The PDK used here is ASAP7 with modified .lib files: the timing, capacitance and power values were changed, while the .lef, .gds and wire RC files are unchanged. All results below are for the modified .lib, and differ from what the original PDK gives.

`config.mk`:
```
export PLATFORM = asap7
export DESIGN_NAME = pbs_turn_ctrl
export DESIGN_NICKNAME = d
export VERILOG_FILES = /design/src/rtl/pbs_turn_ctrl.sv
export SDC_FILE = /design/constraint.sdc
export NUM_CORES = 1
export LEC_CHECK = 0
export BUFFER_PORTS_ARGS = -buffer_cell BUFx2_ASAP7_75t_R
export CAP_MARGIN = 20
export CORE_AREA = 0.8 0.8 7.1 7.3
export CORNER = WC
export CTS_BUF_LIST = BUFx8_ASAP7_75t_R BUFx16f_ASAP7_75t_R
export CTS_CLUSTER_DIAMETER = 20
export DETAILED_ROUTE_END_ITERATION = 6
export DIE_AREA = 0 0 7.9 8.1
export PLACE_DENSITY = 0.78
export SYNTH_ARGS = -nofsm -noshare
export SYNTH_HDL_FRONTEND = slang
export SYNTH_SLANG_ARGS = --single-unit
export WC_NLDM_LIB_FILES = /design/modified/asap7sc7p5t_AO_RVT_SS_nldm_211120.lib /design/modified/asap7sc7p5t_INVBUF_RVT_SS_nldm_220122.lib /design/modified/asap7sc7p5t_OA_RVT_SS_nldm_211120.lib /design/modified/asap7sc7p5t_SIMPLE_RVT_SS_nldm_211120.lib /design/modified/asap7sc7p5t_SEQ_RVT_SS_nldm_220123.lib
```
`constraint.sdc`:
```
# times in ps, capacitances in fF
create_clock -name clk_i -period 940 [get_ports clk_i]
set_input_delay 94 -clock clk_i [delete_from_list [all_inputs] [get_ports clk_i]]
set_output_delay 94 -clock clk_i [all_outputs]
set_load 2 [all_outputs]
```
`src/rtl/pbs_turn_ctrl.sv`:
```
// pbs_turn_ctrl: turn sequencer for the battle datapath.
// Accepts one player command per turn, strobes the datapath to apply it,
// waits AI_DELAY cycles, lets the AI strike back and declares the result.
// Optional feature macro: PBS_RUN_EN (op 11 ends the game as a run/draw).
// Without PBS_RUN_EN, op 11 is handshaken and silently dropped.
module pbs_turn_ctrl #(
  parameter int AI_DELAY  = 3,
  parameter int TURN_W    = 8,
  parameter int MAX_TURNS = 0
) (
  input  logic              clk_i,
  input  logic              rst_ni,
  input  logic              cmd_valid_i,
  output logic              cmd_ready_o,
  input  logic [1:0]        cmd_op_i,
  input  logic [1:0]        cmd_move_i,
  input  logic              ai_dead_i,
  input  logic              p_dead_i,
  input  logic              catch_success_i,
  output logic              heal_o,
  output logic              catch_o,
  output logic [1:0]        p_move_o,
  output logic              actr_o,
  output logic              app_ai_dmg_o,
  output logic              app_pl_dmg_o,
  output logic              stop_o,
  output logic [TURN_W-1:0] turn_cnt_o,
  output logic              game_over_o,
  output logic [1:0]        result_o
);

  typedef enum logic [3:0] {
    IDLE    = 4'd0,
    P_ATK   = 4'd1,
    P_HEAL  = 4'd2,
    P_CATCH = 4'd3,
    P_CHK   = 4'd4,
    AI_WAIT = 4'd5,
    AI_ATK  = 4'd6,
    AI_CHK  = 4'd7,
    DONE    = 4'd8
  } state_e;

  // Wait counter is at least one bit wide so AI_DELAY of 0 or 1 still builds.
  localparam int                 CNT_W      = (AI_DELAY < 2) ? 1 : $clog2(AI_DELAY + 1);
  localparam logic [CNT_W-1:0]   DELAY_LD   = CNT_W'(AI_DELAY);
  localparam logic [TURN_W-1:0]  TURN_SAT   = {TURN_W{1'b1}};
  localparam logic [TURN_W-1:0]  TURN_LIMIT = TURN_W'(MAX_TURNS);

  // Output bundle order: {cmd_ready, heal, catch, app_ai_dmg, app_pl_dmg, actr, stop, game_over}
  localparam logic [7:0] OUT_RESET = 8'b1000_0000;

  state_e              state_q, state_d;
  logic [1:0]          p_move_q, p_move_d;
  logic [TURN_W-1:0]   turn_q, turn_d;
  logic [TURN_W-1:0]   turn_inc_s;
  logic [1:0]          result_q, result_d;
  logic [CNT_W-1:0]    wait_q, wait_d;
  logic [7:0]          out_q;

  // Moore decode of a state into the control bundle; applied to the next
  // state so the controls come straight out of flops aligned with state_q.
  function automatic logic [7:0] decode_ctrl(input state_e s);
    logic [7:0] c;
    case (s)
      IDLE:    c = 8'b1000_0000;
      P_ATK:   c = 8'b0001_0010;
      P_HEAL:  c = 8'b0100_0010;
      P_CATCH: c = 8'b0010_0010;
      P_CHK:   c = 8'b0000_0010;
      AI_WAIT: c = 8'b0000_0010;
      AI_ATK:  c = 8'b0000_1110;
      AI_CHK:  c = 8'b0000_0010;
      DONE:    c = 8'b0000_0001;
      default: c = 8'b0000_0000;
    endcase
    return c;
  endfunction

  // Next-state, turn bookkeeping and result selection.
  always_comb begin
    state_d    = state_q;
    p_move_d   = p_move_q;
    turn_d     = turn_q;
    result_d   = result_q;
    wait_d     = wait_q;
    turn_inc_s = (turn_q == TURN_SAT) ? turn_q : (turn_q + {{(TURN_W-1){1'b0}}, 1'b1});
    case (state_q)
      IDLE: begin
        if (cmd_valid_i) begin
          p_move_d = cmd_move_i;
          case (cmd_op_i)
            2'b00:   state_d = P_ATK;
            2'b01: begin
              state_d = P_HEAL;
              wait_d  = DELAY_LD;
            end
            2'b10:   state_d = P_CATCH;
            2'b11: begin
`ifdef PBS_RUN_EN
              state_d  = DONE;
              result_d = 2'b11;
`else
              state_d  = IDLE;
`endif
            end
            default: state_d = IDLE;
          endcase
        end else begin
          state_d = IDLE;
        end
      end
      P_ATK:   state_d = P_CHK;
      P_HEAL:  state_d = AI_WAIT;
      P_CATCH: state_d = P_CHK;
      P_CHK: begin
        // A win (kill or catch) ends the game before the AI gets a turn.
        if (ai_dead_i || catch_success_i) begin
          state_d  = DONE;
          result_d = 2'b01;
        end else begin
          state_d = AI_WAIT;
          wait_d  = DELAY_LD;
        end
      end
      AI_WAIT: begin
        // Loaded value N gives N cycles here; 0 and 1 both give one cycle.
        wait_d = (wait_q == {CNT_W{1'b0}}) ? wait_q : (wait_q - {{(CNT_W-1){1'b0}}, 1'b1});
        if (wait_q <= {{(CNT_W-1){1'b0}}, 1'b1}) begin
          state_d = AI_ATK;
        end else begin
          state_d = AI_WAIT;
        end
      end
      AI_ATK:  state_d = AI_CHK;
      AI_CHK: begin
        turn_d = turn_inc_s;
        // A loss outranks the turn-limit draw.
        if (p_dead_i) begin
          state_d  = DONE;
          result_d = 2'b10;
        end else if ((MAX_TURNS != 0) && (turn_inc_s == TURN_LIMIT)) begin
          state_d  = DONE;
          result_d = 2'b11;
        end else begin
          state_d = IDLE;
        end
      end
      DONE:    state_d = DONE;
      default: state_d = IDLE;
    endcase
  end

  // State, datapath registers and registered control outputs.
  always_ff @(posedge clk_i or negedge rst_ni) begin
    if (!rst_ni) begin
      state_q  <= IDLE;
      p_move_q <= 2'b00;
      turn_q   <= {TURN_W{1'b0}};
      result_q <= 2'b00;
      wait_q   <= {CNT_W{1'b0}};
      out_q    <= OUT_RESET;
    end else begin
      state_q  <= state_d;
      p_move_q <= p_move_d;
      turn_q   <= turn_d;
      result_q <= result_d;
      wait_q   <= wait_d;
      out_q    <= decode_ctrl(state_d);
    end
  end

  assign cmd_ready_o  = out_q[7];
  assign heal_o       = out_q[6];
  assign catch_o      = out_q[5];
  assign app_ai_dmg_o = out_q[4];
  assign app_pl_dmg_o = out_q[3];
  assign actr_o       = out_q[2];
  assign stop_o       = out_q[1];
  assign game_over_o  = out_q[0];
  assign p_move_o     = p_move_q;
  assign turn_cnt_o   = turn_q;
  assign result_o     = result_q;

endmodule

```
`asap7_excerpts/config.mk`:
```
# Some lines of asap7/config.mk
# A value set with ?= is a default, which the design's own settings replace.
export DONT_USE_CELLS          = *x1p*_ASAP7* *xp*_ASAP7*
export DONT_USE_CELLS          += SDF* ICG*
export MIN_ROUTING_LAYER       ?= M2
export MIN_CLK_ROUTING_LAYER   ?= M4
export MAX_ROUTING_LAYER       ?= M7
```
`asap7_excerpts/tech.lef`:
```
# Some lines of asap7/lef/asap7_tech_1x_201209.lef
LAYER M1
  TYPE ROUTING ;
  DIRECTION VERTICAL ;
  PITCH 0.036 ;
  WIDTH 0.018 ;
END M1
LAYER M2
  TYPE ROUTING ;
  DIRECTION HORIZONTAL ;
  WIDTH 0.018 ;
  PITCH 0.045 0.036 ;
END M2
LAYER M3
  TYPE ROUTING ;
  DIRECTION VERTICAL ;
  PITCH 0.036 ;
  WIDTH 0.018 ;
END M3
LAYER M4
  TYPE ROUTING ;
  DIRECTION HORIZONTAL ;
  PITCH 0.048 ;
  WIDTH 0.024 ;
END M4
LAYER M5
  TYPE ROUTING ;
  DIRECTION VERTICAL ;
  PITCH 0.048 ;
  WIDTH 0.024 ;
END M5
LAYER M6
  TYPE ROUTING ;
  DIRECTION HORIZONTAL ;
  PITCH 0.064 ;
  WIDTH 0.032 ;
END M6
LAYER M7
  TYPE ROUTING ;
  DIRECTION VERTICAL ;
  PITCH 0.064 ;
  WIDTH 0.032 ;
  TYPE ROUTING ;
  DIRECTION VERTICAL ;
END M7
# Some lines of asap7/lef/asap7sc7p5t_28_R_1x_220121a.lef
SITE asap7sc7p5t
  CLASS CORE ;
  SIZE 0.054 BY 0.270 ;
END asap7sc7p5t
```
`asap7_excerpts/setRC.tcl`:
```
# Some lines of asap7/setRC.tcl
# Resistance in kohm and capacitance in fF, per um of wire. Final timing uses extracted values instead.
set_layer_rc -layer M2 -resistance 4.62311E-02 -capacitance 1.84542E-01
set_layer_rc -layer M3 -resistance 3.63251E-02 -capacitance 1.53955E-01
set_layer_rc -layer M4 -resistance 2.03083E-02 -capacitance 1.89434E-01
set_layer_rc -layer M5 -resistance 1.93005E-02 -capacitance 1.71593E-01
set_layer_rc -layer M6 -resistance 1.18619E-02 -capacitance 1.76146E-01
set_layer_rc -layer M7 -resistance 1.25311E-02 -capacitance 1.47030E-01
set_wire_rc -signal -resistance 3.23151E-02 -capacitance 1.73323E-01
set_wire_rc -clock -resistance 5.13971E-02 -capacitance 1.44549E-01
```
`asap7_excerpts/modified/cells.lib`:
```
/* modified .lib: these are not the original PDK's values */
/* Excerpt of the modified library that the flow read. Cells: for some kinds of gate, the type with
   the most total area after synthesis of run 1. Some cells of the worst setup path after synthesis
   of run 1 are included. Delay tables are given for some arcs of that path, cut to the rows and
   columns near its slews and loads. Of an arc's conditions, only those that set its delay on the
   path are kept. Further tables are examples, with their first few index points only. All files
   have the units and conditions of the first. Everything else is left out. */
/* /design/modified/asap7sc7p5t_AO_RVT_SS_nldm_211120.lib (modified) */
library (asap7sc7p5t_AO_RVT_SS_nldm_211120) {
  delay_model : table_lookup;
  capacitive_load_unit (1,ff);
  leakage_power_unit : "1pW";
  time_unit : "1ps";
  voltage_unit : "1V";
  nom_voltage : 0.63;
  lu_table_template (delay_template_7x7_x1) {
    variable_1 : input_net_transition;
    variable_2 : total_output_net_capacitance;
  }
  cell (AOI21x1_ASAP7_75t_R) {
    area : 0.11664;
    leakage_power () {
      value : 2749.33;
    }
    pin (Y) {
      direction : output;
      function : "(!A1 * !B) + (!A2 * !B)";
      timing () {
        related_pin : "A1";
        timing_sense : negative_unate;
        timing_type : combinational;
        cell_rise (delay_template_7x7_x1) {
          index_1 ("5, 10");
          index_2 ("0.36, 0.72");
          values ( \
            "14.0921, 16.9682", \
            "15.4831, 18.3801" \
          );
        }
      }
    }
    pin (A1) {
      direction : input;
      capacitance : 0.854443;
    }
    pin (A2) {
      direction : input;
      capacitance : 0.734842;
    }
    pin (B) {
      direction : input;
      capacitance : 0.88507;
    }
  }
}
/* /design/modified/asap7sc7p5t_INVBUF_RVT_SS_nldm_220122.lib (modified) */
library (asap7sc7p5t_INVBUF_RVT_SS_nldm_211120) {
  lu_table_template (delay_template_7x7_x1) {
    variable_1 : input_net_transition;
    variable_2 : total_output_net_capacitance;
  }
  power_lut_template (power_template_7x7_x1) {
    variable_1 : input_transition_time;
    variable_2 : total_output_net_capacitance;
  }
  cell (BUFx2_ASAP7_75t_R) {
    area : 0.0729;
    leakage_power () {
      value : 3187.17;
    }
    pin (Y) {
      direction : output;
      function : "A";
      timing () {
        related_pin : "A";
        timing_sense : positive_unate;
        timing_type : combinational;
        cell_rise (delay_template_7x7_x1) {
          index_1 ("5, 10");
          index_2 ("1.44, 2.88");
          values ( \
            "23.1867, 28.2196", \
            "24.989, 30.0443" \
          );
        }
      }
    }
    pin (A) {
      direction : input;
      capacitance : 0.471045;
    }
  }
  cell (INVx1_ASAP7_75t_R) {
    area : 0.04374;
    leakage_power () {
      value : 891.019;
    }
    pin (Y) {
      direction : output;
      function : "!A";
      internal_power () {
        related_pin : "A";
        rise_power (power_template_7x7_x1) {
          index_1 ("5, 10");
          index_2 ("0.72, 1.44");
          values ( \
            "0.062321, 0.063283", \
            "0.0605394, 0.0619107" \
          );
        }
      }
    }
    pin (A) {
      direction : input;
      capacitance : 0.497739;
    }
  }
  cell (INVx3_ASAP7_75t_R) {
    area : 0.0729;
    pin (Y) {
      direction : output;
      function : "!A";
      timing () {
        related_pin : "A";
        timing_sense : negative_unate;
        timing_type : combinational;
        cell_fall (delay_template_7x7_x1) {
          index_1 ("80, 160, 320");
          index_2 ("2.88, 5.76");
          values ( \
            "43.1176, 59.0625", \
            "58.4342, 80.7675", \
            "78.9278, 109.843" \
          );
        }
      }
    }
    pin (A) {
      direction : input;
      capacitance : 1.41227;
    }
  }
}
/* /design/modified/asap7sc7p5t_OA_RVT_SS_nldm_211120.lib (modified) */
library (asap7sc7p5t_OA_RVT_SS_nldm_211120) {
  lu_table_template (delay_template_7x7_x1) {
    variable_1 : input_net_transition;
    variable_2 : total_output_net_capacitance;
  }
  cell (OAI21x1_ASAP7_75t_R) {
    area : 0.11664;
    leakage_power () {
      value : 3073.83;
    }
    pin (Y) {
      direction : output;
      function : "(!A1 * !A2) + (!B)";
      timing () {
        related_pin : "A1";
        timing_sense : negative_unate;
        timing_type : combinational;
        cell_rise (delay_template_7x7_x1) {
          index_1 ("5, 10");
          index_2 ("0.72, 1.44, 2.88");
          values ( \
            "19.948, 26.1206, 38.2762", \
            "21.8102, 27.9535, 40.1965" \
          );
        }
      }
    }
    pin (A1) {
      direction : input;
      capacitance : 1.1105;
    }
    pin (A2) {
      direction : input;
      capacitance : 0.944316;
    }
    pin (B) {
      direction : input;
      capacitance : 1.26096;
    }
  }
}
/* /design/modified/asap7sc7p5t_SIMPLE_RVT_SS_nldm_211120.lib (modified) */
library (asap7sc7p5t_SIMPLE_RVT_SS_nldm_211120) {
  lu_table_template (delay_template_7x7_x1) {
    variable_1 : input_net_transition;
    variable_2 : total_output_net_capacitance;
  }
  power_lut_template (power_template_7x7_x1) {
    variable_1 : input_transition_time;
    variable_2 : total_output_net_capacitance;
  }
  cell (AND2x2_ASAP7_75t_R) {
    area : 0.08748;
    leakage_power () {
      value : 2687.57;
    }
    pin (Y) {
      direction : output;
      function : "(A * B)";
      timing () {
        related_pin : "A";
        timing_sense : positive_unate;
        timing_type : combinational;
        cell_rise (delay_template_7x7_x1) {
          index_1 ("5, 10");
          index_2 ("1.44, 2.88");
          values ( \
            "26.0651, 31.2914", \
            "27.3786, 32.6023" \
          );
        }
      }
      internal_power () {
        related_pin : "B";
        rise_power (power_template_7x7_x1) {
          index_1 ("5, 10, 20");
          index_2 ("1.44, 2.88, 5.76");
          values ( \
            "0.0874742, 0.0912857, 0.0946707", \
            "0.0864045, 0.0899634, 0.093441", \
            "0.0841674, 0.0874635, 0.0907471" \
          );
        }
      }
    }
    pin (A) {
      direction : input;
      capacitance : 0.357997;
    }
    pin (B) {
      direction : input;
      capacitance : 0.39231;
    }
  }
  cell (NAND2x1_ASAP7_75t_R) {
    area : 0.08748;
    leakage_power () {
      value : 1203.48;
    }
    pin (Y) {
      direction : output;
      function : "(!A) + (!B)";
      timing () {
        related_pin : "A";
        timing_sense : negative_unate;
        timing_type : combinational;
        cell_rise (delay_template_7x7_x1) {
          index_1 ("5, 10");
          index_2 ("0.72, 1.44");
          values ( \
            "14.4924, 19.0877", \
            "16.0842, 20.719" \
          );
        }
      }
    }
    pin (A) {
      direction : input;
      capacitance : 0.721421;
    }
    pin (B) {
      direction : input;
      capacitance : 0.721066;
    }
  }
  cell (NOR2x1_ASAP7_75t_R) {
    area : 0.08748;
    leakage_power () {
      value : 1663.61;
    }
    pin (Y) {
      direction : output;
      function : "(!A * !B)";
      timing () {
        related_pin : "A";
        timing_sense : negative_unate;
        timing_type : combinational;
        cell_rise (delay_template_7x7_x1) {
          index_1 ("5, 10, 20");
          index_2 ("0.72, 1.44, 2.88");
          values ( \
            "20.0804, 26.7765, 40.0226", \
            "22.4306, 29.1764, 42.477", \
            "26.4992, 33.2954, 46.6769" \
          );
        }
      }
    }
    pin (A) {
      direction : input;
      capacitance : 0.82738;
    }
    pin (B) {
      direction : input;
      capacitance : 0.840976;
    }
  }
  cell (OR3x1_ASAP7_75t_R) {
    area : 0.08748;
    leakage_power () {
      value : 1117.62;
    }
    pin (Y) {
      direction : output;
      function : "(A) + (B) + (C)";
    }
    pin (A) {
      direction : input;
      capacitance : 0.477786;
    }
    pin (B) {
      direction : input;
      capacitance : 0.444486;
    }
    pin (C) {
      direction : input;
      capacitance : 0.444939;
    }
  }
  cell (OR4x1_ASAP7_75t_R) {
    area : 0.10206;
    pin (Y) {
      direction : output;
      function : "(A) + (B) + (C) + (D)";
      timing () {
        related_pin : "D";
        timing_sense : positive_unate;
        timing_type : combinational;
        cell_fall (delay_template_7x7_x1) {
          index_1 ("40, 80");
          index_2 ("0.72, 1.44");
          values ( \
            "76.728, 84.4449", \
            "83.4162, 91.2314" \
          );
        }
      }
    }
    pin (A) {
      direction : input;
      capacitance : 0.48197;
    }
    pin (B) {
      direction : input;
      capacitance : 0.443596;
    }
    pin (C) {
      direction : input;
      capacitance : 0.440092;
    }
    pin (D) {
      direction : input;
      capacitance : 0.456703;
    }
  }
  cell (TIEHIx1_ASAP7_75t_R) {
    area : 0.04374;
    leakage_power () {
      value : 1.10595;
    }
    pin (H) {
      direction : output;
      function : "1";
    }
  }
  cell (XNOR2x1_ASAP7_75t_R) {
    area : 0.17496;
    leakage_power () {
      value : 3423.34;
    }
    pin (Y) {
      direction : output;
      function : "(A * B) + (!A * !B)";
      timing () {
        related_pin : "B";
        timing_sense : negative_unate;
        timing_type : combinational;
        when : "!A";
        cell_rise (delay_template_7x7_x1) {
          index_1 ("10, 20, 40, 80");
          index_2 ("0.72, 1.44");
          values ( \
            "28.274, 36.5879", \
            "32.7601, 41.0744", \
            "39.9187, 49.5023", \
            "49.547, 61.3172" \
          );
        }
      }
    }
    pin (A) {
      direction : input;
      capacitance : 1.28165;
    }
    pin (B) {
      direction : input;
      capacitance : 1.28977;
    }
  }
}
/* /design/modified/asap7sc7p5t_SEQ_RVT_SS_nldm_220123.lib (modified) */
library (asap7sc7p5t_SEQ_RVT_SS_nldm_220123) {
  lu_table_template (delay_template_7x7) {
    variable_1 : input_net_transition;
    variable_2 : total_output_net_capacitance;
  }
  power_lut_template (passive_power_template_7x1) {
    variable_1 : input_transition_time;
  }
  cell (DFFASRHQNx1_ASAP7_75t_R) {
    area : 0.37908;
    leakage_power () {
      value : 4725.18;
    }
    pin (QN) {
      direction : output;
      function : "IQN";
      timing () {
        related_pin : "CLK";
        timing_sense : non_unate;
        timing_type : rising_edge;
        cell_rise (delay_template_7x7) {
          index_1 ("5, 10");
          index_2 ("2.88, 5.76");
          values ( \
            "162.031, 199.296", \
            "165.125, 202.389" \
          );
        }
      }
    }
    pin (CLK) {
      direction : input;
      capacitance : 0.364545;
      internal_power () {
        when : "(!D * !RESETN * !SETN * !QN)";
        rise_power (passive_power_template_7x1) {
          index_1 ("5, 10, 20");
          values ( \
            "0.167692, 0.16645, 0.164483" \
          );
        }
      }
    }
    pin (D) {
      direction : input;
      capacitance : 0.443361;
    }
    pin (RESETN) {
      direction : input;
      capacitance : 0.591381;
    }
    pin (SETN) {
      direction : input;
      capacitance : 0.862184;
    }
    ff (IQN,IQNN) {
      clear : "!SETN";
      clocked_on : "CLK";
      next_state : "!D";
      preset : "!RESETN";
    }
  }
}
```
Results with the modified .lib:
Word level (Yosys, flattened, before mapping) --
Memories as Yosys holds them, arrays and structs flattened. A register that Yosys moved wholly into a read port is not among the register bits. Index checks and enable logic that the tools add are counted. Widths: inputs -> output; s select.
Cells by class: $lt $le $gt $ge 1, bitwise gates (word level) 1, mux-type cells 14, equal/unequal tests 18, $add $sub $neg 2, reduce and logical (&&, ||, !) cells 12
Operators with widths (count):
- $pmux 4 s8 | 1
- $eq 4x3->1 const B | 4
- $pmux 4 s4 | 1
- $mux 2 | 7
- $mux 4 | 3
- $ne 2x2->1 const B | 5
- $add 8x1->8 const B | 1
- $eq 4x2->1 const B | 2
- $eq 8x8->1 const B | 1
- $pmux 2 s3 | 1
- $reduce_and 5->1 | 1
- $eq 2x2->1 const B | 2
- $eq 4x1->1 const B | 1
- $eq 4x4->1 const B | 1
- $logic_not 2->1 | 2
- $logic_not 4->1 | 1
- $pmux 2 s2 | 1
- $reduce_and 2->1 | 2
- $reduce_and 3->1 | 1
- $reduce_bool 3->1 | 1
- $eq 2x1->1 const B | 1
- $le 2x1->1 const B | 1
- $ne 2x1->1 const B | 1
- $reduce_bool 2->1 | 1
- 5 further kinds | 5
Word-level totals: bits in registers 18, memories kept 1, output and inout port bits 20, word-level logic and storage cells 54, ROM bits 128
Memory list:
- (no name shown) | depth 16, bits a word 8, rd ports 1, clocked after memory_dff 1, write ports 0, RTL line 65 | case (s)

Logic depth before layout (Yosys ltp) --
Gate-level depths: netlist of run 1.
word-level depth 4, gate-level depth with buffers 7, gate-level depth less buffers 4

Least setup slack after synthesis of run 1 --
No wires, ideal clock.
path type register to register, start register, netlist name out_q[0], end register turn_q[5], in the netlist turn_cnt_o[5], clock period less this slack 542.8 ps, data required time 865.8 ps, setup slack 397.2 ps, library setup time 74.2 ps, data arrival time 468.6 ps, stages on the path, launching flop included 5, path through DFFASRHQNx1 INVx3 OR5x1 OR4x1 XNOR2x1
RTL lines:
- to (signal assigned) | RTL line 159 | turn_q <= {TURN_W{1'b0}};
- to (signal assigned) | RTL line 166 | turn_q <= turn_d;
- to (decl) | RTL line 55 | logic [TURN_W-1:0] turn_q, turn_d;

Worst setup path in the final report of run 1 --
start register state_q[1], end register wait_q[1]
Between the ends: word-level cells in the longest chain between the ends 3, elaborated cells between the ends (all ways) 10, classes of those cells eq/ne (6); mux (1); reduce/logical (3)
RTL lines:
- from (decl) | RTL line 53 | state_e state_q, state_d;
- from (signal assigned) | RTL line 164 | state_q <= state_d;
- $eq 4x3->1 or $logic_not 4->1 (tied branches) | RTL line 88 | case (state_q)
- $ne 2x2->1 (no source line), or another cell as far along
- $reduce_and 5->1 (no source line)
- to (signal assigned) | RTL line 161 | wait_q <= {CNT_W{1'b0}};
- to (signal assigned) | RTL line 168 | wait_q <= wait_d;
- to (decl) | RTL line 58 | logic [CNT_W-1:0] wait_q, wait_d;
Parallel ways exist; a longest one is shown, timed or not. A chain may end at the register's enable or synchronous reset.

Use of the excerpt's cells after synthesis of run 1 --
Instances and area:
- DFFASRHQNx1 | count 24, area of all instances 9.098 µm²
- INVx1 | count 26, area of all instances 1.137 µm²
- AND2x2 | count 7, area of all instances 0.612 µm²
- OR3x1 | count 6, area of all instances 0.525 µm²
- AOI21x1 | count 4, area of all instances 0.467 µm²
- OAI21x1 | count 4, area of all instances 0.467 µm²
- OR4x1 | count 4, area of all instances 0.408 µm²
- BUFx2 | count 5, area of all instances 0.364 µm²
- NAND2x1 | count 4, area of all instances 0.350 µm²
- NOR2x1 | count 4, area of all instances 0.350 µm²
- XNOR2x1 | count 2, area of all instances 0.350 µm²
- INVx3 | count 1, area of all instances 0.073 µm²
- TIEHIx1 | count 1, area of all instances 0.044 µm²
- types not in the excerpt (13) | count 32, area of all instances 3.543 µm²
- total | count 124, area of all instances 17.788 µm²

Worst setup path after synthesis of run 1, arc by arc --
No wires, ideal clock.
Start of the path: path type register to register, launch clock arrival 0.0 ps
Arc by arc:
- DFFASRHQNx1 | timing arc CLK->QN, edge in and out rise->rise, input slew 0.0 ps, load 4.15 fF, cell delay 175.4 ps, arrival at the output 175.4 ps
- INVx3 | timing arc A->Y, edge in and out rise->fall, input slew 132.4 ps, load 4.33 fF, cell delay 63.3 ps, arrival at the output 238.7 ps
- OR5x1 | timing arc D->Y, edge in and out fall->fall, input slew 70.7 ps, load 1.84 fF, cell delay 110.4 ps, arrival at the output 349.1 ps
- OR4x1 | timing arc D->Y, edge in and out fall->fall, input slew 48.7 ps, load 1.29 fF, cell delay 84.3 ps, arrival at the output 433.4 ps
- XNOR2x1 | timing arc B->Y, edge in and out fall->rise, input slew 37.1 ps, load 0.44 fF, cell delay 35.3 ps, arrival at the output 468.6 ps
At the end point: data arrival time 468.6 ps, data required time 865.8 ps, setup slack 397.2 ps

Results with the modified .lib:
==> impl_metrics.tcl, run 1 <==
set metrics [dict create \
    status "finished clean" \
    seqPwrFrac_pct 39.8 \
    htreeDepth 1 \
    clk_latency_ps 60 \
    fill_cells 210 \
    slew_headroom_pct 46.24 \
    p_int_mw 0.04078 \
    synth-xor-area-share_pct 3.770 \
    clkTransAtPathRegs_ps 22 \
    cp-endpoint "wait_q[1]$_DFFE_PN0P_" \
    ys_seq_elements 24 \
    post_cts.repair.setup_buffers 0 \
    cp-end-kind "register" \
    async_flop_share_pct 100.0 \
    die-area_um2 63.99 \
    synth-warning-count 1 \
    synth-simple-area-share_pct 23.20 \
    combPwrFrac_pct 38.4 \
    clockPowerShare_pct 21.8 \
    route.detailed.drc 0 \
    cts_sinks 24 \
    syn2layout_area_growth_pct 26.31 \
    register_area_um2 9.098 \
    synth_cells 124 \
    syn-cell-area_um2 17.79 \
    ys_seq_area_share_pct 51.15 \
    ys.flop_type "DFFASRHQNx1" \
    swShare_pct 40.09 \
    place.gp.congestion 0.5105 \
    start_util_pct 43.82 \
    pwr_density_cell_mw_per_mm2 3052 \
    cts_resized 0 \
    min_path_type "input pin to async pin" \
    cts_tree "done" \
    hold_viol 0 \
    yosys-top-cells-area "DFFASRHQNx1, INVx1, AND2x2" \
    grt_pass1_vias 1156 \
    final_cell_area_um2 22.47 \
    cp-start-kind "register" \
    wire_per_inst_um 1.285 \
    r2r_end "wait_q[1]$_DFFE_PN0P_" \
    drtAntennaViolNets 0 \
    drive_above_1_share_pct 28.90 \
    ctsHoldBuffers 0 \
    synth_commonest_cells "INVx1, DFFASRHQNx1, AND2x2" \
    grt_max_degree 25 \
    timing.final.crit_share_pct 64.60 \
    clockRootBuffer "BUFx8" \
    worstRegToRegCells 4 \
    drv_slew 0 \
    p_leak_nw 306.4 \
    maxCapViolations 0 \
    core_um2 40.59 \
    fp.dieW_um 7.900 \
    rsz0062_at_grt "no" \
    synth_compound_area_share_pct 11.80 \
    postSynthAreaPerCell_um2 0.1435 \
    finalSetupViolCount 0 \
    synth_cell_type_count 26 \
    grt_usage_pct 6.002 \
    switchingPower_mw 0.02749 \
    yosysMostFrequentCell "INVx1" \
    viasPerCell 5.475 \
    r2r_start "state_q[1]$_DFF_PN0_" \
    multi_input_area_um2 6.896 \
    fin_nets 184 \
    drtIter0Drc 33 \
    hold_ws_ps 16.93 \
    row_count 24 \
    setup.worst_path.start "state_q[1]$_DFF_PN0_" \
    fin_skew_ps 2.355 \
    dp_hpwl_um 229.8 \
    synth_top_area_cell "DFFASRHQNx1" \
    yosys.area.top_type_share_pct 51.15 \
    diodes 0 \
    fmax_mhz 1647 \
    crit_fanout 11 \
    synth_comb_area_leader "simple AND/OR/NAND/NOR gates" \
    tns_ps 0 \
    drt_pass1_iterations 3 \
    vdd_ir_drop_max_uv 769.1 \
    cts_buffer_depth 2 \
    io_pins 30 \
    tightest_slew_ps 172.0 \
    io_buffers 29 \
    die_h_um 8.100 \
    synth_fa_ha_area_share_pct 0 \
    reg2reg_setup_slack_ps 333 \
    cp.arrival_ps 603 \
    grt_pass1_wl_um 488 \
    numCtsBuffers 3 \
    placed_cell_area_um2 21.77 \
    vias 1210 \
    required_ps 935 \
    grt_overflow 0 \
    fin_crit_ps 607.3 \
    wirelength_um 284 \
    criticalPathCategory "register to register" \
]
[sequential cells by signal, summed over array words and instances, names as in the netlist]
name,flops
turn_cnt_o,8
state_q,3
out_q,7
result_o,2
wait_q,2
p_move_o,2
[worst min path at each step]
| stage | start | end | cells past startpoint |
|---|---|---|---|
| 2_1_floorplan | rst_ni | out_q[7]$_DFF_PN1_ | 0 |
| 3_3_place_gp | rst_ni | p_move_o[0]$_DFFE_PN0P_ | 1 |
| 3_5_place_dp | rst_ni | p_move_o[0]$_DFFE_PN0P_ | 1 |
| 4_1_cts | rst_ni | p_move_o[0]$_DFFE_PN0P_ | 1 |
| 5_1_grt | rst_ni | wait_q[0]$_DFFE_PN0P_ | 1 |
| 6_report | rst_ni | p_move_o[1]$_DFFE_PN0P_ | 1 |
[cell families (layout without fill, tap and decap cells)]
group,count (synthesis),count (layout)
other,1,24
buffers and inverters,34,60
AOI/OAI and AO/OA,18,18
and+or+nand+nor,43,43
DFF,24,24
xor gates and xnor gates,4,4
[layout make-up]
type / instances / area share, %
timing repair buffer: 29 / 9.409
clock buffer: 4 / 3.115
multi-input combinational: 65 / 30.69
inverter: 27 / 5.386
sequential: 24 / 40.49
tie: 24 / 4.672
tap: 48 / 6.230
[per-stage QoR]
step	utilization, %	setup WS [ps]	power (mW)	std cells
6_report	55.35	332.7	0.06858	221
5_1_grt	55.35	314.4	0.07187	221
4_1_cts	55.35	336.0	0.06881	221
3_5_place_dp	53.63	338.7	0.05379	217
3_3_place_gp	53.63	353.4	0.05316	217
2_1_floorplan	-	397.2	0.04861	147
[routing by layer]
metal	up-vias	routed length [um]	GRT usage (%)
M4	24	25	1.493
M6	0	0	0
M2	641	90	11.48
M7	-	0	0
M1	473	-	-
M5	0	20	3.555
M3	72	147	12.76
[worst max-delay path, cell delays in order (launching register included)]
cell and delay, ps:
DFFASRHQNx1 209, INVx1 76, OR4x1 121, OA211x2 106, OAI22x1 29
[placed cells by master, fill, tap and decap left out]
cell / netlist / final
AND2x2: 7 / 7
AND3x1: 6 / 6
AND4x1: 5 / 5
AND5x1: 1 / 1
AO21x1: 3 / 3
AOI21x1: 4 / 4
AOI221x1: 1 / 1
BUFx2: 5 / 29
BUFx8: 0 / 4
DFFASRHQNx1: 24 / 24
INVx1: 26 / 26
INVx3: 1 / 1
NAND2x1: 4 / 4
NOR2x1: 4 / 4
NOR3x1: 2 / 2
OA211x2: 3 / 3
OA21x2: 2 / 2
OAI21x1: 4 / 4
OAI22x1: 1 / 1
OR2x2: 2 / 2
OR3x1: 6 / 6
OR4x1: 4 / 4
OR5x1: 2 / 2
TIEHIx1: 1 / 24
XNOR2x1: 2 / 2
XNOR2x2: 2 / 2
[power by group through the flow]
stage / clock (mW) / combinational, mW / sequential, mW
after floorplan: 0 / 0.0232 / 0.0255
after global placement: 0 / 0.0259 / 0.0272
after detailed placement: 0 / 0.0263 / 0.0275
after CTS: 0.0151 / 0.0264 / 0.0273
after global routing: 0.0159 / 0.0281 / 0.0279
final: 0.0149 / 0.0263 / 0.0273
Note: power is estimated with default switching activity, not from simulation.
==> inputs of run 2 (changes only) <==
Settings changed: PLACE_DENSITY 0.78 to 0.8.
Clock period 940 ps to 550 ps, I/O delays scaled along.
Results with the modified .lib:
==> impl_metrics.tcl, run 2 (synthesis gave the netlist of run 1 again) <==
set metrics [dict create \
    status "finished clean" \
    m3_usage_pct 13.56 \
    crit_chain "BUFx3 > OR4x1 > NOR3x1 > OR3x1 > XNOR2x1" \
    largest_reg_flops 8 \
    p_leak_nw 342.9 \
    rsz0062_at_grt "no" \
    cpPeakStageDelay_ps 157 \
    grt_usage_pct 6.191 \
    dp_hpwl_um 244.5 \
    stdcell_count 233 \
    hold_viol 0 \
    drive_above_1_share_pct 33.51 \
    drtIter0Drc 28 \
    row_count 24 \
    pwr_density_cell_mw_per_mm2 5040 \
    path_delay_family "simple AND/OR/NAND/NOR gates" \
    cp-start-kind "register" \
    fin_skew_ps 1.955 \
    io_buffers 29 \
    fin_nets 197 \
    required_ps 549 \
    vias 1261 \
    fin_crit_ps 512.4 \
    die_h_um 8.100 \
    criticalPathCategory "register to register" \
    grt_max_degree 25 \
    clkTransAtPathRegs_ps 21 \
    cts_sinks 24 \
    finalSetupViolCount 0 \
    grt_pass1_vias 1255 \
    clk_latency_ps 59 \
    drt_pass1_iterations 3 \
    htreeDepth 1 \
    cp.arrival_ps 512 \
    dr_wl_m3_um 166 \
    syn2layout_area_growth_pct 31.64 \
    tightest_slew_ps 131.0 \
    drtAntennaViolNets 0 \
    route.detailed.drc 0 \
    die-area_um2 63.99 \
    tns_ps 0 \
    grt-busiest-layer "M3" \
    m4_usage_pct 1.153 \
    wire_per_inst_um 1.305 \
    start_util_pct 43.82 \
    grt_pass1_wl_um 507 \
    viasPerCell 5.412 \
    m2_length_um 103 \
    diodes 0 \
    min_path_type "input pin to async pin" \
    core_um2 40.59 \
    grt_overflow 0 \
    drv_slew 0 \
    cts_tree "done" \
    wirelength_um 304 \
    crit_fanout 3 \
    vdd_ir_drop_max_uv 1387 \
    cts_buffer_depth 2 \
    clockRootBuffer "BUFx8" \
    slew_headroom_pct 59.07 \
    ctsHoldBuffers 1 \
    dp.cells 229 \
    cts_resized 0 \
    fp.dieW_um 7.900 \
    place.gp.congestion 0.4797 \
    io_pins 30 \
    m2_usage_pct 12.26 \
    cp.buffers_inverters 1 \
    cp-end-kind "register" \
    final_common_cell "BUFx2" \
    mostFrequentLayoutCells "BUFx2, INVx1, DFFASRHQNx1, TIEHIx1, BUFx3" \
    slowest_stage "DFFASRHQNx1" \
    timing.final.crit_share_pct 93.17 \
    fmax_mhz 1951 \
    wl_m4_um 16 \
    post_cts.repair.setup_buffers 0 \
    maxCapViolations 0 \
    numCtsBuffers 3 \
]
run 2: layout make-up:
class                      instances  area, um^2
clock buffer                       3      0.5249
fill                             220       17.18
inverter                          27       1.210
multi-input combinational         65       6.896
sequential                        24       9.098
tap                               48       1.400
tie                               24       1.050
timing repair buffer              42       3.237
run 2: where the power goes:
part,switching (mW),total (mW),leakage [nW],internal [mW]
clock network,0.0103,0.0213,16.7,0.0111
logic,0.0331,0.0559,266,0.0225
registers,0.00390,0.0408,60.0,0.0369
total,0.0473,0.118,343,0.0704
run 2: layer usage:
| metal | vias up | share of wire [%] |
|---|---|---|
| M1 | 496 | - |
| M2 | 686 | 34 |
| M3 | 55 | 55 |
| M4 | 24 | 5.3 |
| M5 | 0 | 5.9 |
| M6 | 0 | 0 |
| M7 | - | 0 |
run 2: worst reg2reg max path: stages (launching register included):
cell,delay [ps]
DFFASRHQNx1,157
BUFx3,44
OR4x1,80
NOR3x1,55
OR3x1,55
XNOR2x1,62
run 2: path summary, 6_finish.rpt:
kind / slack [ps] / start / end / cells past startpoint
worst max-delay path: 38 / turn_cnt_o[2]$_DFFE_PN0P_ / turn_cnt_o[4]$_DFFE_PN0P_ / 5
worst min-delay path: 2 / rst_ni / p_move_o[1]$_DFFE_PN0P_ / 2
worst max register to register: 38 / turn_cnt_o[2]$_DFFE_PN0P_ / turn_cnt_o[4]$_DFFE_PN0P_ / 5
worst min register to register: 139 / result_o[0]$_DFFE_PN0P_ / result_o[0]$_DFFE_PN0P_ / 1
max in group asynchronous: 446 / rst_ni / out_q[7]$_DFF_PN1_ / 2
min in group clk_i: 14 / cmd_op_i[1] / out_q[5]$_DFF_PN0_ / 2
run 2: metrics by stage:
stage                     util (%)  total power [mW]  hold WS [ps]  area [um^2]  setup slack, ps
after global placement       56.21           0.09615         54.49        22.82            50.06
after global routing         57.69            0.1236         6.712        23.42            15.62
after floorplan                  -           0.08292        -16.55        18.79            7.169
final                        57.69            0.1180         1.519        23.42            37.56
after CTS                    57.69            0.1187         3.241        23.42            38.21
after detailed placement     56.21           0.09720         55.96        22.82            36.59
==> inputs of run 3 (changes only) <==
Settings changed: CELL_PAD_IN_SITES_DETAIL_PLACEMENT from default to 2, CELL_PAD_IN_SITES_GLOBAL_PLACEMENT from default to 2, CORE_AREA 0.8 0.8 7.1 7.3 to 0.8 0.8 8.4 8.6, DIE_AREA 0 0 7.9 8.1 to 0 0 9.2 9.4, PLACE_DENSITY 0.8 to 0.83.
Results with the modified .lib:
==> impl_metrics.tcl, run 3 (synthesis gave the netlist of run 1 again) <==
set metrics [dict create \
    row_count 28 \
    slew_headroom_pct 57.74 \
    dp_hpwl_um 298 \
    path_depth 4 \
    drtIter0Drc 16 \
    combPwrFrac_pct 48.0 \
    die-area_um2 86.48 \
    clockRootBuffer "BUFx8" \
    drv_slew 0 \
    io_buffers 29 \
    grt_pass1_vias 1346 \
    p_leak_nw 342.9 \
    die_h_um 9.400 \
    dp.cells 237 \
    wire_per_inst_um 1.527 \
    required_ps 549 \
    vias 1316 \
    largest_reg_flops 8 \
    criticalPathCategory "register to register" \
    tightest_slew_ps 135.2 \
    cp.arrival_ps 511 \
    grt_pass1_wl_um 594 \
    power_mw 0.1195 \
    p_int_mw 0.07039 \
    final_common_cell "BUFx2" \
    timing.final.crit_share_pct 93.02 \
    fill_cells 387 \
    clkTransAtPathRegs_ps 21 \
    fin_skew_ps 2.226 \
    setup.worst_path.start "turn_cnt_o[0]$_DFFE_PN0P_" \
    cpPeakStageDelay_ps 156 \
    clockPowerShare_pct 17.7 \
    place.gp.congestion 0.5075 \
    diodes 0 \
    hold_viol 0 \
    cp.buffers_inverters 0 \
    placed_cell_area_um2 23.05 \
    io_pins 30 \
    maxCapViolations 0 \
    drive_above_1_share_pct 33.51 \
    cp-start-kind "register" \
    fin_nets 197 \
    min_path_type "input pin to async pin" \
    rsz0062_at_grt "no" \
    cp-endpoint "turn_cnt_o[5]$_DFFE_PN0P_" \
    grt_usage_pct 5.405 \
    crit_chain "OR3x1 > OR5x1 > OR4x1 > XNOR2x1" \
    syn2layout_area_growth_pct 32.95 \
    htreeDepth 1 \
    stdcell_count 241 \
    wirelength_um 368 \
    fmax_mhz 1955 \
    route.detailed.drc 0 \
    fin_crit_ps 511.6 \
    grt-busiest-layer "M3" \
    cp-end-kind "register" \
    start_util_pct 31.12 \
    m2_usage_pct 10.61 \
    drtAntennaViolNets 0 \
    seqPwrFrac_pct 34.3 \
    core_um2 57.15 \
    r2r_start "turn_cnt_o[0]$_DFFE_PN0P_" \
    r2r_end "turn_cnt_o[5]$_DFFE_PN0P_" \
    viasPerCell 5.461 \
    m3_usage_pct 11.56 \
    switchingPower_mw 0.04881 \
    mostFrequentLayoutCells "BUFx2, INVx1, DFFASRHQNx1, TIEHIx1, BUFx3" \
    status "finished clean" \
    vdd_ir_drop_max_uv 1092 \
    crit_fanout 3 \
    fp.dieW_um 9.200 \
    m4_usage_pct 1.351 \
    cts_sinks 24 \
    numCtsBuffers 3 \
    pwr_density_cell_mw_per_mm2 5055 \
    grt_max_degree 25 \
    final_cell_area_um2 23.65 \
    cts_buffer_depth 2 \
    reg2reg_setup_slack_ps 38 \
    cts_resized 0 \
    slowest_stage "DFFASRHQNx1" \
    clk_latency_ps 59 \
    swShare_pct 40.83 \
    grt_overflow 0 \
    finalSetupViolCount 0 \
    tns_ps 0 \
    worstRegToRegCells 4 \
    drt_pass1_iterations 2 \
    cts_tree "done" \
    path_delay_family "simple AND/OR/NAND/NOR gates" \
]
==> run 3: cell counts in the layout (fill, tap and decap cells not counted) <==
Identical to the previous run, type by type.
==> run 3: cell type report <==
cell class / count / area [um^2] / share of cell area (%)
Multi-Input combinational cell: 65 / 6.896 / 29.16
Tap cell: 56 / 1.633 / 6.905
Timing Repair Buffer: 42 / 3.237 / 13.69
Tie cell: 24 / 1.050 / 4.439
Clock buffer: 3 / 0.5249 / 2.219
Inverter: 27 / 1.210 / 5.117
Sequential cell: 24 / 9.098 / 38.47
==> run 3: worst min-delay path by stage <==
stage / startpoint / to / slack [ps]
detailed placement: rst_ni / turn_cnt_o[7]$_DFFE_PN0P_ / 58
global placement: rst_ni / turn_cnt_o[7]$_DFFE_PN0P_ / 56
finish: rst_ni / turn_cnt_o[7]$_DFFE_PN0P_ / 2
CTS: rst_ni / turn_cnt_o[7]$_DFFE_PN0P_ / 4
global route: rst_ni / turn_cnt_o[7]$_DFFE_PN0P_ / 8
floorplan: rst_ni / out_q[7]$_DFF_PN1_ / -17
==> run 3: repair_timing <==
item                      CTS  global route
setup buffers               0             0
hold buffers                1             0
hold endpoints to repair   23             0
==> run 3: per-layer routing <==
metal  wire, um  vias to the layer above  share of wire [%]
M5           18                        0                4.9
M4           23                       20                6.3
M1            -                      498                  -
M7            0                        -                  0
M6            0                        0                  0
M3          187                       58                 51
M2          138                      740                 38
==> run 3: per-stage QoR <==
stage	hold WS, ps	util, %	setup WS [ps]
final	1.824	41.38	38.41
after global placement	56.25	40.33	47.83
after global routing	8.070	41.38	22.89
after detailed placement	57.55	40.33	37.15
after floorplan	-16.55	-	7.169
after CTS	4.356	41.38	38.24
==> run 3: power by group through the flow <==
stage / clock, mW / combinational, mW / sequential, mW
finish: 0.0212 / 0.0573 / 0.0410
global route: 0.0229 / 0.0613 / 0.0417
CTS: 0.0216 / 0.0577 / 0.0412
detailed placement: 0 / 0.0575 / 0.0417
global placement: 0 / 0.0560 / 0.0413
floorplan: 0 / 0.0395 / 0.0435
